`src/rtl/int8_zero_skip_pair_packer_if.sv`:
```
// Pair stream in, dual-lane beat stream out, for the int8 zero-skip packer.
// The slave view is the packer itself; the master view is whatever feeds and drains it.
interface int8_zero_skip_pair_packer_if;
  logic       s_valid;
  logic       s_ready;
  logic [7:0] s_weight;
  logic [7:0] s_act;
  logic       s_last;
  logic       m_ready;
  logic       m_valid0;
  logic       m_valid1;
  logic       m_last0;
  logic       m_last1;
  logic [7:0] m_weight0;
  logic [7:0] m_weight1;
  logic [7:0] m_act0;
  logic [7:0] m_act1;
  logic       m_clear;

  modport slave (
    input  s_valid, s_weight, s_act, s_last, m_ready,
    output s_ready, m_valid0, m_valid1, m_last0, m_last1,
           m_weight0, m_weight1, m_act0, m_act1, m_clear
  );

  modport master (
    output s_valid, s_weight, s_act, s_last, m_ready,
    input  s_ready, m_valid0, m_valid1, m_last0, m_last1,
           m_weight0, m_weight1, m_act0, m_act1, m_clear
  );
endinterface

```
`src/rtl/int8_zero_skip_pair_packer.sv`:
```
// Drops zero-product int8 pairs and packs survivors two per beat for the dual-lane MAC,
// closing each vector with a one-beat accumulator clear and keeping sparsity counters.
module int8_zero_skip_pair_packer #(
  parameter int CNT_WIDTH = 32,
  parameter int SKIP_MODE = 0
) (
  input  logic                            clk,
  input  logic                            rst,
  int8_zero_skip_pair_packer_if.slave     bus,
  input  logic                            stats_clr,
  output logic [CNT_WIDTH-1:0]            nz_cnt,
  output logic [CNT_WIDTH-1:0]            skip_cnt,
  output logic [CNT_WIDTH-1:0]            vec_cnt
);

  typedef enum logic [0:0] {
    S_RUN   = 1'b0,
    S_CLEAR = 1'b1
  } state_t;

  state_t               state_r;
  state_t               state_nxt_s;
  logic                 hold_v_r;
  logic [7:0]           hold_w_r;
  logic [7:0]           hold_a_r;
  logic                 valid0_r, valid1_r, last0_r, last1_r, clear_r;
  logic [7:0]           w0_r, a0_r, w1_r, a1_r;
  logic [CNT_WIDTH-1:0] nz_r, skip_r, vec_r;

  logic                 occ_s, out_free_s, ready_s, acc_s, nz_s;
  logic                 n_v0_s, n_v1_s, n_l0_s, n_l1_s, n_clr_s;
  logic [7:0]           n_w0_s, n_a0_s, n_w1_s, n_a1_s;
  logic                 hold_load_s, hold_clr_s, skip_inc_s, vec_inc_s;
  logic [1:0]           nz_inc_s;

  function automatic logic [CNT_WIDTH-1:0] sat_add(input logic [CNT_WIDTH-1:0] c,
                                                   input logic [1:0] inc);
    logic [CNT_WIDTH:0] sum;
    sum = {1'b0, c} + {{(CNT_WIDTH-1){1'b0}}, inc};
    if (sum[CNT_WIDTH]) begin
      sat_add = {CNT_WIDTH{1'b1}};
    end else begin
      sat_add = sum[CNT_WIDTH-1:0];
    end
  endfunction

  assign occ_s      = valid0_r | clear_r;
  assign out_free_s = !occ_s || bus.m_ready;
  // Gated by rst so the source never sees a ready while the block is held in reset.
  assign ready_s    = !rst && (state_r == S_RUN) && out_free_s;
  assign acc_s      = bus.s_valid && ready_s;
  assign nz_s       = (bus.s_weight != 8'd0) && ((SKIP_MODE != 0) || (bus.s_act != 8'd0));

  // Decode the accepted pair (or pending clear) into the next output beat and hold-slot action.
  always_comb begin
    state_nxt_s = state_r;
    n_v0_s      = 1'b0;
    n_v1_s      = 1'b0;
    n_l0_s      = 1'b0;
    n_l1_s      = 1'b0;
    n_clr_s     = 1'b0;
    n_w0_s      = 8'd0;
    n_a0_s      = 8'd0;
    n_w1_s      = 8'd0;
    n_a1_s      = 8'd0;
    hold_load_s = 1'b0;
    hold_clr_s  = 1'b0;
    skip_inc_s  = 1'b0;
    vec_inc_s   = 1'b0;
    nz_inc_s    = 2'd0;
    case (state_r)
      S_CLEAR: begin
        if (out_free_s) begin
          n_clr_s     = 1'b1;
          state_nxt_s = S_RUN;
        end else begin
          state_nxt_s = S_CLEAR;
        end
      end
      S_RUN: begin
        if (acc_s) begin
          case ({nz_s, bus.s_last, hold_v_r})
            3'b100: hold_load_s = 1'b1;
            3'b101: begin
              {n_v0_s, n_w0_s, n_a0_s} = {1'b1, hold_w_r, hold_a_r};
              {n_v1_s, n_w1_s, n_a1_s} = {1'b1, bus.s_weight, bus.s_act};
              hold_clr_s = 1'b1;
              nz_inc_s   = 2'd2;
            end
            3'b110: begin
              {n_v0_s, n_l0_s, n_w0_s, n_a0_s} = {2'b11, bus.s_weight, bus.s_act};
              nz_inc_s    = 2'd1;
              vec_inc_s   = 1'b1;
              state_nxt_s = S_CLEAR;
            end
            3'b111: begin
              {n_v0_s, n_w0_s, n_a0_s}         = {1'b1, hold_w_r, hold_a_r};
              {n_v1_s, n_l1_s, n_w1_s, n_a1_s} = {2'b11, bus.s_weight, bus.s_act};
              hold_clr_s  = 1'b1;
              nz_inc_s    = 2'd2;
              vec_inc_s   = 1'b1;
              state_nxt_s = S_CLEAR;
            end
            3'b000, 3'b001: skip_inc_s = 1'b1;
            3'b011: begin
              {n_v0_s, n_l0_s, n_w0_s, n_a0_s} = {2'b11, hold_w_r, hold_a_r};
              hold_clr_s  = 1'b1;
              skip_inc_s  = 1'b1;
              nz_inc_s    = 2'd1;
              vec_inc_s   = 1'b1;
              state_nxt_s = S_CLEAR;
            end
            3'b010: begin
              // Everything in this vector was skipped; a (0,0) beat still closes it.
              n_v0_s      = 1'b1;
              n_l0_s      = 1'b1;
              skip_inc_s  = 1'b1;
              vec_inc_s   = 1'b1;
              state_nxt_s = S_CLEAR;
            end
            default: hold_load_s = 1'b0;
          endcase
        end else begin
          state_nxt_s = S_RUN;
        end
      end
      default: state_nxt_s = S_RUN;
    endcase
  end

  // State, hold slot and the registered output beat.
  always_ff @(posedge clk or posedge rst) begin
    if (rst) begin
      state_r  <= S_RUN;
      hold_v_r <= 1'b0;
      hold_w_r <= 8'd0;
      hold_a_r <= 8'd0;
      valid0_r <= 1'b0;
      valid1_r <= 1'b0;
      last0_r  <= 1'b0;
      last1_r  <= 1'b0;
      clear_r  <= 1'b0;
      w0_r     <= 8'd0;
      a0_r     <= 8'd0;
      w1_r     <= 8'd0;
      a1_r     <= 8'd0;
    end else begin
      state_r <= state_nxt_s;
      if (hold_load_s) begin
        hold_v_r <= 1'b1;
        hold_w_r <= bus.s_weight;
        hold_a_r <= bus.s_act;
      end else if (hold_clr_s) begin
        hold_v_r <= 1'b0;
      end
      if (out_free_s) begin
        valid0_r <= n_v0_s;
        valid1_r <= n_v1_s;
        last0_r  <= n_l0_s;
        last1_r  <= n_l1_s;
        clear_r  <= n_clr_s;
        w0_r     <= n_w0_s;
        a0_r     <= n_a0_s;
        w1_r     <= n_w1_s;
        a1_r     <= n_a1_s;
      end
    end
  end

  // Saturating sparsity statistics; a same-cycle stats_clr wins over any increment.
  always_ff @(posedge clk or posedge rst) begin
    if (rst) begin
      nz_r   <= '0;
      skip_r <= '0;
      vec_r  <= '0;
    end else if (stats_clr) begin
      nz_r   <= '0;
      skip_r <= '0;
      vec_r  <= '0;
    end else begin
      nz_r   <= sat_add(nz_r, nz_inc_s);
      skip_r <= sat_add(skip_r, {1'b0, skip_inc_s});
      vec_r  <= sat_add(vec_r, {1'b0, vec_inc_s});
    end
  end

  assign bus.s_ready   = ready_s;
  assign bus.m_valid0  = valid0_r;
  assign bus.m_valid1  = valid1_r;
  assign bus.m_last0   = last0_r;
  assign bus.m_last1   = last1_r;
  assign bus.m_clear   = clear_r;
  assign bus.m_weight0 = w0_r;
  assign bus.m_act0    = a0_r;
  assign bus.m_weight1 = w1_r;
  assign bus.m_act1    = a1_r;
  assign nz_cnt        = nz_r;
  assign skip_cnt      = skip_r;
  assign vec_cnt       = vec_r;

endmodule

```
`src/flat_wrapper.sv`:
```
// flat-port wrapper written by rule: the top's interface ports become plain ports
module int8_zero_skip_pair_packer_flat 
#(
  parameter int CNT_WIDTH = 32,
  parameter int SKIP_MODE = 0
)
  (clk, rst, stats_clr, nz_cnt, skip_cnt, vec_cnt, bus_s_valid, bus_s_weight, bus_s_act, bus_s_last, bus_m_ready, bus_s_ready, bus_m_valid0, bus_m_valid1, bus_m_last0, bus_m_last1, bus_m_weight0, bus_m_weight1, bus_m_act0, bus_m_act1, bus_m_clear);
  int8_zero_skip_pair_packer_if bus_i ();
  input  logic clk;
  input  logic rst;
  input  logic stats_clr;
  output logic [CNT_WIDTH-1:0] nz_cnt;
  output logic [CNT_WIDTH-1:0] skip_cnt;
  output logic [CNT_WIDTH-1:0] vec_cnt;
  input wire logic [$bits(bus_i.s_valid)-1:0] bus_s_valid;
  input wire logic [$bits(bus_i.s_weight)-1:0] bus_s_weight;
  input wire logic [$bits(bus_i.s_act)-1:0] bus_s_act;
  input wire logic [$bits(bus_i.s_last)-1:0] bus_s_last;
  input wire logic [$bits(bus_i.m_ready)-1:0] bus_m_ready;
  output wire logic [$bits(bus_i.s_ready)-1:0] bus_s_ready;
  output wire logic [$bits(bus_i.m_valid0)-1:0] bus_m_valid0;
  output wire logic [$bits(bus_i.m_valid1)-1:0] bus_m_valid1;
  output wire logic [$bits(bus_i.m_last0)-1:0] bus_m_last0;
  output wire logic [$bits(bus_i.m_last1)-1:0] bus_m_last1;
  output wire logic [$bits(bus_i.m_weight0)-1:0] bus_m_weight0;
  output wire logic [$bits(bus_i.m_weight1)-1:0] bus_m_weight1;
  output wire logic [$bits(bus_i.m_act0)-1:0] bus_m_act0;
  output wire logic [$bits(bus_i.m_act1)-1:0] bus_m_act1;
  output wire logic [$bits(bus_i.m_clear)-1:0] bus_m_clear;
  assign bus_i.s_valid = bus_s_valid;
  assign bus_i.s_weight = bus_s_weight;
  assign bus_i.s_act = bus_s_act;
  assign bus_i.s_last = bus_s_last;
  assign bus_i.m_ready = bus_m_ready;
  assign bus_s_ready = bus_i.s_ready;
  assign bus_m_valid0 = bus_i.m_valid0;
  assign bus_m_valid1 = bus_i.m_valid1;
  assign bus_m_last0 = bus_i.m_last0;
  assign bus_m_last1 = bus_i.m_last1;
  assign bus_m_weight0 = bus_i.m_weight0;
  assign bus_m_weight1 = bus_i.m_weight1;
  assign bus_m_act0 = bus_i.m_act0;
  assign bus_m_act1 = bus_i.m_act1;
  assign bus_m_clear = bus_i.m_clear;
  int8_zero_skip_pair_packer #(.CNT_WIDTH(CNT_WIDTH), .SKIP_MODE(SKIP_MODE)) u_core (.clk(clk), .rst(rst), .bus(bus_i), .stats_clr(stats_clr), .nz_cnt(nz_cnt), .skip_cnt(skip_cnt), .vec_cnt(vec_cnt));
endmodule
```
`config.mk`:
```
export PLATFORM = asap7
export DESIGN_NAME = int8_zero_skip_pair_packer_flat
export DESIGN_NICKNAME = d
export VERILOG_FILES = /design/src/rtl/int8_zero_skip_pair_packer_if.sv /design/src/rtl/int8_zero_skip_pair_packer.sv /design/src/flat_wrapper.sv
export SDC_FILE = /design/constraint.sdc
export NUM_CORES = 1
export LEC_CHECK = 0
export BUFFER_PORTS_ARGS = -buffer_cell BUFx2_ASAP7_75t_R
export CAP_MARGIN = 20
export CELL_PAD_IN_SITES_DETAIL_PLACEMENT = 2
export CELL_PAD_IN_SITES_GLOBAL_PLACEMENT = 2
export CORE_MARGIN = 1.2
export CORE_UTILIZATION = 42
export CORNER = BC
export CTS_BUF_LIST = BUFx4_ASAP7_75t_R
export DETAILED_ROUTE_END_ITERATION = 10
export PLACE_DENSITY_LB_ADDON = 0.1
export SYNTH_ARGS = -nofsm -noshare
export SYNTH_HDL_FRONTEND = slang
export SYNTH_SLANG_ARGS = --single-unit
export TNS_END_PERCENT = 50
```
`constraint.sdc`:
```
# times in ps, capacitances in fF
create_clock -name clk -period 1550 [get_ports clk]
set_clock_uncertainty 5 [all_clocks]
set_input_delay 310 -clock clk [delete_from_list [all_inputs] [get_ports clk]]
set_output_delay 310 -clock clk [all_outputs]
set_load 5 [all_outputs]
```
# --- Word-level counts from Yosys, hierarchy flattened ---
# Index checks and enable logic that the tools add are counted.
op_classes:
  n_addsub: 3
  n_eq_ne: 7
  n_reduce_logical: 18
  n_mux: 50
  bitwise: 2
op_table:
  columns: ["cell", "count"]
  rows:
  - ["$mux W32", 6]
  - ["$mux W8", 10]
  - ["$add A32 B1 Y33", 2]
  - ["$add A32 B2 Y33", 1]
  - ["$pmux W8 S2", 2]
  - ["$mux W1", 28]
  - ["$reduce_bool A8 Y1", 2]
  - ["$eq A3 B3 Y1 const B", 4]
  - ["$reduce_or A4 Y1", 2]
  - ["$eq A3 B2 Y1 const B", 2]
  - ["$reduce_or A3 Y1", 2]
  - ["$reduce_or A5 Y1", 1]
  - ["$logic_and A1 B1 Y1", 4]
  - ["$mux W2", 2]
  - ["$pmux W2 S2", 1]
  - ["$reduce_or A2 Y1", 2]
  - ["$eq A3 B1 Y1 const B", 1]
  - ["$logic_not A3 Y1", 1]
  - ["$logic_not A1 Y1", 2]
  - ["$pmux W1 S2", 1]
  - ["$reduce_bool A2 Y1", 1]
  - ["$logic_or A1 B1 Y1", 1]
  - ["$not A1 Y1", 1]
  - ["$or A1 B1 Y1", 1]
totals:
  output_inout_bits: 134
  elab_cells: 96
  input_bits: 22
  ff_bits: 151

# --- Longest topological paths before layout ---
# Gate-level depths: netlist of the first run.
logic_depth:
  word_depth: 10
  depth_mapped: 13
  mapped_depth_nobuf: 11

# --- Worst setup path after synthesis of the first run ---
# OpenSTA, ideal clock, no wires.
synth_path:
  path_type: "input to output"
  startpoint: "in rst"
  endpoint: "out bus_s_ready"
  t_required_ps: 1235.0
  stages: 2
  n_path_buf: 0
  arrival_ps: 709.6
  setup_slack_ps: 525.4
  path_cell_list: "INVx1 > AND3x1"
synth_via:
  elab_chain_cells: 3
synth_rtl:
  columns: ["element", "line_no", "rtl"]
  rows:
  - ["start, declared", "flat_wrapper.sv:10", "input logic rst;"]
  - ["$logic_not A1 Y1", "int8_zero_skip_pair_packer.sv:50", "assign ready_s = !rst && (state_r == S_RUN) && out_free_s;"]
  - ["$logic_and A1 B1 Y1 (2 in series)", "int8_zero_skip_pair_packer.sv:50", null]
  - ["end, declared", "flat_wrapper.sv:20", "output wire logic [$bits(bus_i.s_ready)-1:0] bus_s_ready;"]
# Every way passes these cells.

# --- Worst setup path in the final report of the first run ---
# Same ends and word-level chain as after synthesis.

==> results_dict.tcl, run 1 <==
set metrics [dict create \
    cp-start-kind "input pin" \
    antenna_left 0 \
    synth_comb_area_leader "compound AO/OA/AOI/OAI gates" \
    fin_tns_setup_ps 0 \
    critPathArrivalTime_ps 452 \
    start_util_pct 42.9 \
    critPathMaxStageDelay_ps 32 \
    worstMarginPinSlew_ps 220 \
    drt_first_pass_iters 4 \
    setup_violations 0 \
    grt_pass1_vias 8084 \
    cellPowerDensity_nw_per_um2 1930 \
    ys_seq_area_share_pct 48.3 \
    ys_seq_elements 151 \
    register_area_sq_um 57.2 \
    die-area_sq_um 368 \
    final_hold_viol_count 0 \
    cp-end-kind "output pin" \
    wl_per_cell_um 2.15 \
    h-tree-depth 4 \
    portBuffers 155 \
    synth_area_sq_um 118 \
    final_util_pct 51.6 \
    vias_per_cell 6.77 \
    combPwrFrac_pct 22.7 \
    yosys.area_share.simple_pct 15.1 \
    cts_setup_buffers 0 \
    p_seq_share_pct 42.3 \
    placed_cell_area_sq_um 138 \
    die_y_um 19.2 \
    maxCapViolCount 0 \
    gp_congestion 0.543 \
    drive_gt1_share_pct 27.7 \
    diodes 0 \
    path_common_cell "BUFx2" \
    peakVddDrop_uv 625 \
    min_period_over_period_pct 49.5 \
    grt_overflow 0 \
    path_class "in2out" \
    power.leakage_uw 0.0676 \
    drt_iter0_markers 207 \
    cp_slowest_cell "INVx3" \
    io-pin-count 156 \
    swShare_pct 39.3 \
    yosysUniqueCellTypes 29 \
    async_flop_share_pct 100 \
    min_period_ps 767 \
    dr_total_vias 8293 \
    hold_path.class "reg2reg" \
    cts-buffers-inserted 17 \
    power.internal_uw 167 \
    cts_tree "done" \
    clock-sinks 151 \
    netlist_instances 796 \
    drv_slew 0 \
    finalInstanceArea_sq_um 142 \
    yosys_warnings 1 \
    required_ps 1235 \
    relSlewSlack_pct 31.3 \
    nets 1113 \
    multi_input_area_sq_um 50.9 \
    synthAdderAreaFrac_pct 0.172 \
    crit_chain "BUFx2 > INVx3 > BUFx16f > AND3x1 > BUFx2" \
    worstSkewPairLatency_ps 59 \
    clk_pin_slew_ps 20 \
    syn_avg_cell_area_sq_um 0.149 \
    max_freq_mhz 1300 \
    path_max_fanout 56 \
    clkPwrFrac_pct 35.0 \
    outcome "finished, final reports clean" \
    fillers 1836 \
    core_sq_um 276 \
    cts_resized 0 \
    grt_max_degree 69 \
    synth-main-ff-cell "DFFASRHQNx1" \
    rsz0062_at_grt "false" \
    grt_util_all_layers_pct 8.82 \
    clk_path_buf_depth 2 \
    grt_pass1_wl_mm 4.20 \
    postRouteWirelength_mm 2.64 \
    drc 0 \
    synth-compound-area-share_pct 18.4 \
    core.rowCount 61 \
    ctsHoldBuffers 0 \
    area.growth.synth_to_final_pct 20.2 \
    synth_xor_area_share_pct 9.35 \
    whs_ps 38.1 \
    hpwl_mm 1.94 \
    root_buffer "BUFx4" \
    die_w_um 19.2 \
    netSwitchingPower_uw 108 \
]
==> per-layer routing <==
layer / up-vias / routed length, um / track usage [%]
M1: 3068 / - / -
M2: 4763 / 1070 / 20.1
M3: 363 / 1310 / 18.5
M4: 99 / 167 / 2.16
M5: 0 / 89 / 2.32
M6: 0 / 0 / 0
M7: - / 0 / 0
==> flip-flops by register name, summed over array words and instances (netlist names) <==
| signal | count |
|---|---|
| u_core.state_r | 1 |
| u_core.bus.m_valid0 | 1 |
| u_core.bus.m_valid1 | 1 |
| u_core.nz_cnt | 32 |
| u_core.bus.m_last1 | 1 |
| u_core.bus.m_act1 | 8 |
| u_core.hold_a_r | 8 |
| u_core.bus.m_weight1 | 8 |
| u_core.vec_cnt | 32 |
| u_core.bus.m_weight0 | 8 |
| u_core.skip_cnt | 32 |
| u_core.bus.m_act0 | 8 |
| u_core.hold_w_r | 8 |
| u_core.bus.m_last0 | 1 |
| u_core.bus.m_clear | 1 |
| u_core.hold_v_r | 1 |
==> through the flow <==
step	std cells	total power (uW)	worst slack, ps
6_report	1225	275	783
5_1_grt	1225	285	772
4_1_cts	1224	276	785
3_5_place_dp	1192	182	772
3_3_place_gp	1186	180	694
2_1_floorplan	946	169	525
==> final timing paths <==
check	to	slack, ps	cells after the start	startpoint
max	bus_s_ready	783	5	rst
min	u_core.nz_cnt[31]	38	1	u_core.nz_cnt[31]
max reg2reg	u_core.nz_cnt[23]	1112	10	u_core.bus.m_valid0
min reg2reg	u_core.nz_cnt[31]	38	1	u_core.nz_cnt[31]
max in group asynchronous	u_core.bus.m_act1[3]	1127	4	rst
min in group asynchronous	u_core.vec_cnt[11]	263	2	rst
==> cell usage after synthesis (3+ instances only) <==
cell,count,area (sq um)
OR3x1,48,4.20
OA21x2,20,2.04
BUFx3,6,0.525
NAND2x1,40,3.50
AOI21x1,91,10.6
OR2x2,15,1.31
BUFx2,30,2.19
OR4x1,44,4.49
XNOR2x2,69,11.1
AND3x1,9,0.787
INVx1,156,6.82
OR5x1,16,1.87
AO22x1,33,4.33
NOR3x1,3,0.481
OAI21x1,19,2.22
AO21x1,22,1.92
DFFASRHQNx1,151,57.2
NOR2x1,9,0.787
==> placed cells by master, fill, tap and decap left out, drive strengths merged <==
cell type	instances
AND2	1
AND3	9
AND4	2
AND5	1
AO21	22
AO22	33
AOI21	91
BUF	182
CKINVDC	3
DFFASRHQN	151
FA	1
INV	168
NAND2	40
NOR2	9
NOR3	3
OA21	20
OA211	2
OA22	1
OAI21	19
OAI22	2
OR2	15
OR3	48
OR4	44
OR5	16
TIEHI	151
XNOR2	69
==> final cells by class <==
class / instances / area share [%]
Clock buffer: 17 / 1.22
Clock inverter: 15 / 1.46
Inverter: 156 / 4.82
Multi-Input combinational cell: 448 / 35.8
Sequential cell: 151 / 40.2
Tap cell: 122 / 2.50
Tie cell: 151 / 4.64
Timing Repair Buffer: 165 / 9.37
==> power groups by stage <==
| stage | Sequential (uW) | Combinational [uW] | Clock (uW) |
|---|---|---|---|
| 3_3_place_gp | 119 | 60.5 | 0 |
| 6_report | 117 | 62.4 | 96.2 |
| 4_1_cts | 117 | 62.4 | 97.1 |
| 3_5_place_dp | 120 | 62.1 | 0 |
| 2_1_floorplan | 119 | 49.5 | 0 |
| 5_1_grt | 117 | 66.0 | 101 |
==> cells by family after synthesis <==
family | after synthesis
adders and majority gates | 1
AOI/OAI and AO/OA | 190
and+or+nand+nor | 188
DFF | 151
buffers and inverters | 196
xor gates and xnor gates | 69
other | 1
==> worst max-delay path: cells and delay by family <==
kind	cells	cell delay, ps
buf+inv	4	97
simple gates	1	26
Note: power is estimated with default switching activity, not from simulation.
==> inputs of run 2 (changes only) <==
--- a/config.mk
+++ b/config.mk
@@ -5,12 +5,13 @@
 export SDC_FILE = /design/constraint.sdc
 export NUM_CORES = 1
 export LEC_CHECK = 0
+export ABC_AREA = 1
 export BUFFER_PORTS_ARGS = -buffer_cell BUFx2_ASAP7_75t_R
 export CAP_MARGIN = 20
 export CELL_PAD_IN_SITES_DETAIL_PLACEMENT = 2
 export CELL_PAD_IN_SITES_GLOBAL_PLACEMENT = 2
 export CORE_MARGIN = 1.2
-export CORE_UTILIZATION = 42
+export CORE_UTILIZATION = 40
 export CORNER = BC
 export CTS_BUF_LIST = BUFx4_ASAP7_75t_R
 export DETAILED_ROUTE_END_ITERATION = 10
==> constraint.sdc (replaced) <==
# times in ps, capacitances in fF
create_clock -name clk -period 790 [get_ports clk]
set_clock_uncertainty 5 [all_clocks]
set_input_delay 158 -clock clk [delete_from_list [all_inputs] [get_ports clk]]
set_output_delay 158 -clock clk [all_outputs]
set_load 5 [all_outputs]
==> results_dict.tcl, run 2 <==
set metrics [dict create \
    die_w_um 20.3 \
    clock-sinks 151 \
    syn_avg_cell_area_sq_um 0.143 \
    synth_area_sq_um 128 \
    critPathBufInv 4 \
    dp_worst_setup_slack_ps 160 \
    antenna_left 0 \
    synthMostInstantiatedCell "INVx1" \
    maxCapViolCount 0 \
    portBuffers 155 \
    path_class "in2reg" \
    cp-end-kind "flip-flop" \
    crit_chain "BUFx2 > INVx3 > NAND2x2 > NOR3x2 > INVx1 > NOR2x1 > FAx1 > NOR2x1 > AND3x1 > AND2x2 > NAND2x1 > NOR2x1 > NAND2x1 > NOR2x1 > INVx2 > AOI21x1" \
    final_cell_mix "174 x INVx1, 155 x BUFx2, 151 x DFFASRHQNx1, 151 x TIEHIx1, 82 x XOR2x2" \
    yosys-top-cells-count "174 x INVx1, 151 x DFFASRHQNx1, 82 x XOR2x2" \
    diodes 0 \
    yosys-top-cells-area "DFFASRHQNx1 45%, XOR2x2 10%, AOI21x1 6.5%" \
    postRouteWirelength_mm 3.00 \
    drc 0 \
    cts-buffers-inserted 17 \
    grt_pass1_wl_mm 4.74 \
    dr_total_vias 8949 \
    hold_path.class "reg2reg" \
    max_freq_mhz 1710 \
    netlist_instances 899 \
    vias_per_cell 6.68 \
    cp-start-kind "input pin" \
    ys_seq_elements 151 \
    fin_ws_ps 204 \
    cellPowerDensity_nw_per_um2 3520 \
    dr_wl_m3_mm 1.48 \
    core_sq_um 314 \
    wl_per_cell_um 2.24 \
    crit_family "simple AND/OR/NAND/NOR gates" \
    drt_iter0_markers 235 \
    area.growth.synth_to_final_pct 17.2 \
    power.leakage_uw 0.0724 \
    start_util_pct 40.9 \
    setup_violations 0 \
    clk_pin_slew_ps 19 \
    power_uw 529 \
    finalInstanceArea_sq_um 150 \
    synth_top_area_share_pct 44.6 \
    yosys_warnings 1 \
    critPathArrivalTime_ps 628 \
    ctsHoldBuffers 0 \
    critPathMaxStageDelay_ps 54 \
    routed-wl-m4_um 185 \
    path_max_fanout 56 \
    drt-m2-wl_mm 1.25 \
    root_buffer "BUFx4" \
    worstSkewPairLatency_ps 59 \
    grt_max_degree 98 \
    cts_tree "done" \
    min_period_over_period_pct 74.1 \
    final_hold_viol_count 0 \
    placed_cell_area_sq_um 148 \
    peakVddDrop_uv 1180 \
    drt_first_pass_iters 4 \
    async_flop_share_pct 100 \
    grt_util_all_layers_pct 9.01 \
    outcome "finished, final reports clean" \
    h-tree-depth 4 \
    synth-main-ff-cell "DFFASRHQNx1" \
    gp_congestion 0.556 \
    drive_gt1_share_pct 28.9 \
    ys_seq_area_share_pct 44.6 \
    yosysUniqueCellTypes 35 \
    final_common_cell "INVx1" \
    die-area_sq_um 413 \
    synth_top_cell_by_area "DFFASRHQNx1" \
    relSlewSlack_pct 33.2 \
    cts_setup_buffers 0 \
    rsz0062_at_grt "false" \
    path_common_cell "NOR2x1" \
    drv_slew 0 \
    io-pin-count 156 \
    required_ps 833 \
    nets 1219 \
    grt_overflow 0 \
    grt_pass1_vias 8810 \
    fin_tns_setup_ps 0 \
    hpwl_mm 2.26 \
    die_y_um 20.3 \
    min_period_ps 586 \
    clk_path_buf_depth 2 \
    worstMarginPinSlew_ps 214 \
    core.rowCount 65 \
    cts_resized 0 \
    cp_slowest_cell "NOR2x1" \
    highest_layer "M5" \
]
==> run 2: cell count changes after synthesis, moves of 16 or more <==
cell	before	now
AND3x1	9	59
INVx1	156	174
NOR2x1	9	75
AND2x2	1	41
XNOR2x2	69	0
OR4x1	44	3
AND4x1	2	25
OR3x1	48	4
AO221x1	0	16
AOI21x1	91	72
XOR2x2	0	82
AO22x1	33	16
==> run 2: cell families (layout without fill, tap and decap cells) <==
family / after synthesis / after routing / share of synthesized area [%]
buffers and inverters: 207 / 367 / 8.32
DFF: 151 / 151 / 44.6
other: 1 / 151 / 0.0341
adders and majority gates: 1 / 1 / 0.159
and+or+nand+nor: 288 / 288 / 21.7
AOI/OAI and AO/OA: 169 / 169 / 15.0
xor gates and xnor gates: 82 / 82 / 10.2
==> run 2: final timing paths <==
path / from / end / slack, ps / depth (start not counted)
setup / recovery: rst / u_core.nz_cnt[23] / 204 / 16
hold / removal: u_core.vec_cnt[31] / u_core.vec_cnt[31] / 36 / 1
setup reg to reg: u_core.bus.m_clear / u_core.nz_cnt[23] / 307 / 15
hold reg to reg: u_core.vec_cnt[31] / u_core.vec_cnt[31] / 36 / 1
max in group asynchronous: rst / u_core.nz_cnt[15] / 530 / 3
min in group asynchronous: rst / u_core.vec_cnt[18] / 117 / 2
==> run 2: area by class of cell <==
class	count	area, sq um
well taps	130	3.79
multi-input cells	540	60.4
clock buffers	19	1.94
clock inverters	13	0.977
inverters	176	7.74
repair buffers	159	11.7
tie cells	151	6.60
fillers	2101	163
flip-flops and latches	151	57.2
==> run 2: where the power goes <==
group / internal, uW / switching [uW]
Clock: 65.4 / 111
Combinational: 44.8 / 76.2
Sequential: 215 / 16.0
==> run 2: per-layer routing <==
metal  vias to the layer above  global-route usage [%]
M7                           -                       0
M6                           0                       0
M5                           0                    2.20
M4                          94                    2.46
M3                         363                    18.3
M2                        5144                    21.0
M1                        3348                       -
==> run 2: worst reg2reg max path: stages, from the launching register on <==
cell,delay (ps)
DFFASRHQNx1,48
AOI21x1,10
BUFx3,38
NOR3x2,34
INVx1,13
NOR2x1,41
FAx1,48
NOR2x1,22
AND3x1,18
AND2x2,18
NAND2x1,12
NOR2x1,22
NAND2x1,23
NOR2x1,54
INVx2,54
AOI21x1,15
==> run 2: stage by stage <==
step | instances | hold WS [ps] | util (%)
final | 1339 | 35.6 | 48.0
after global routing | 1339 | 37.2 | 48.0
after CTS | 1339 | 35.9 | 48.0
after detailed placement | 1307 | 35.3 | 47.0
after global placement | 1307 | 34.7 | 47.0
after floorplan | 1049 | 33.2 | -
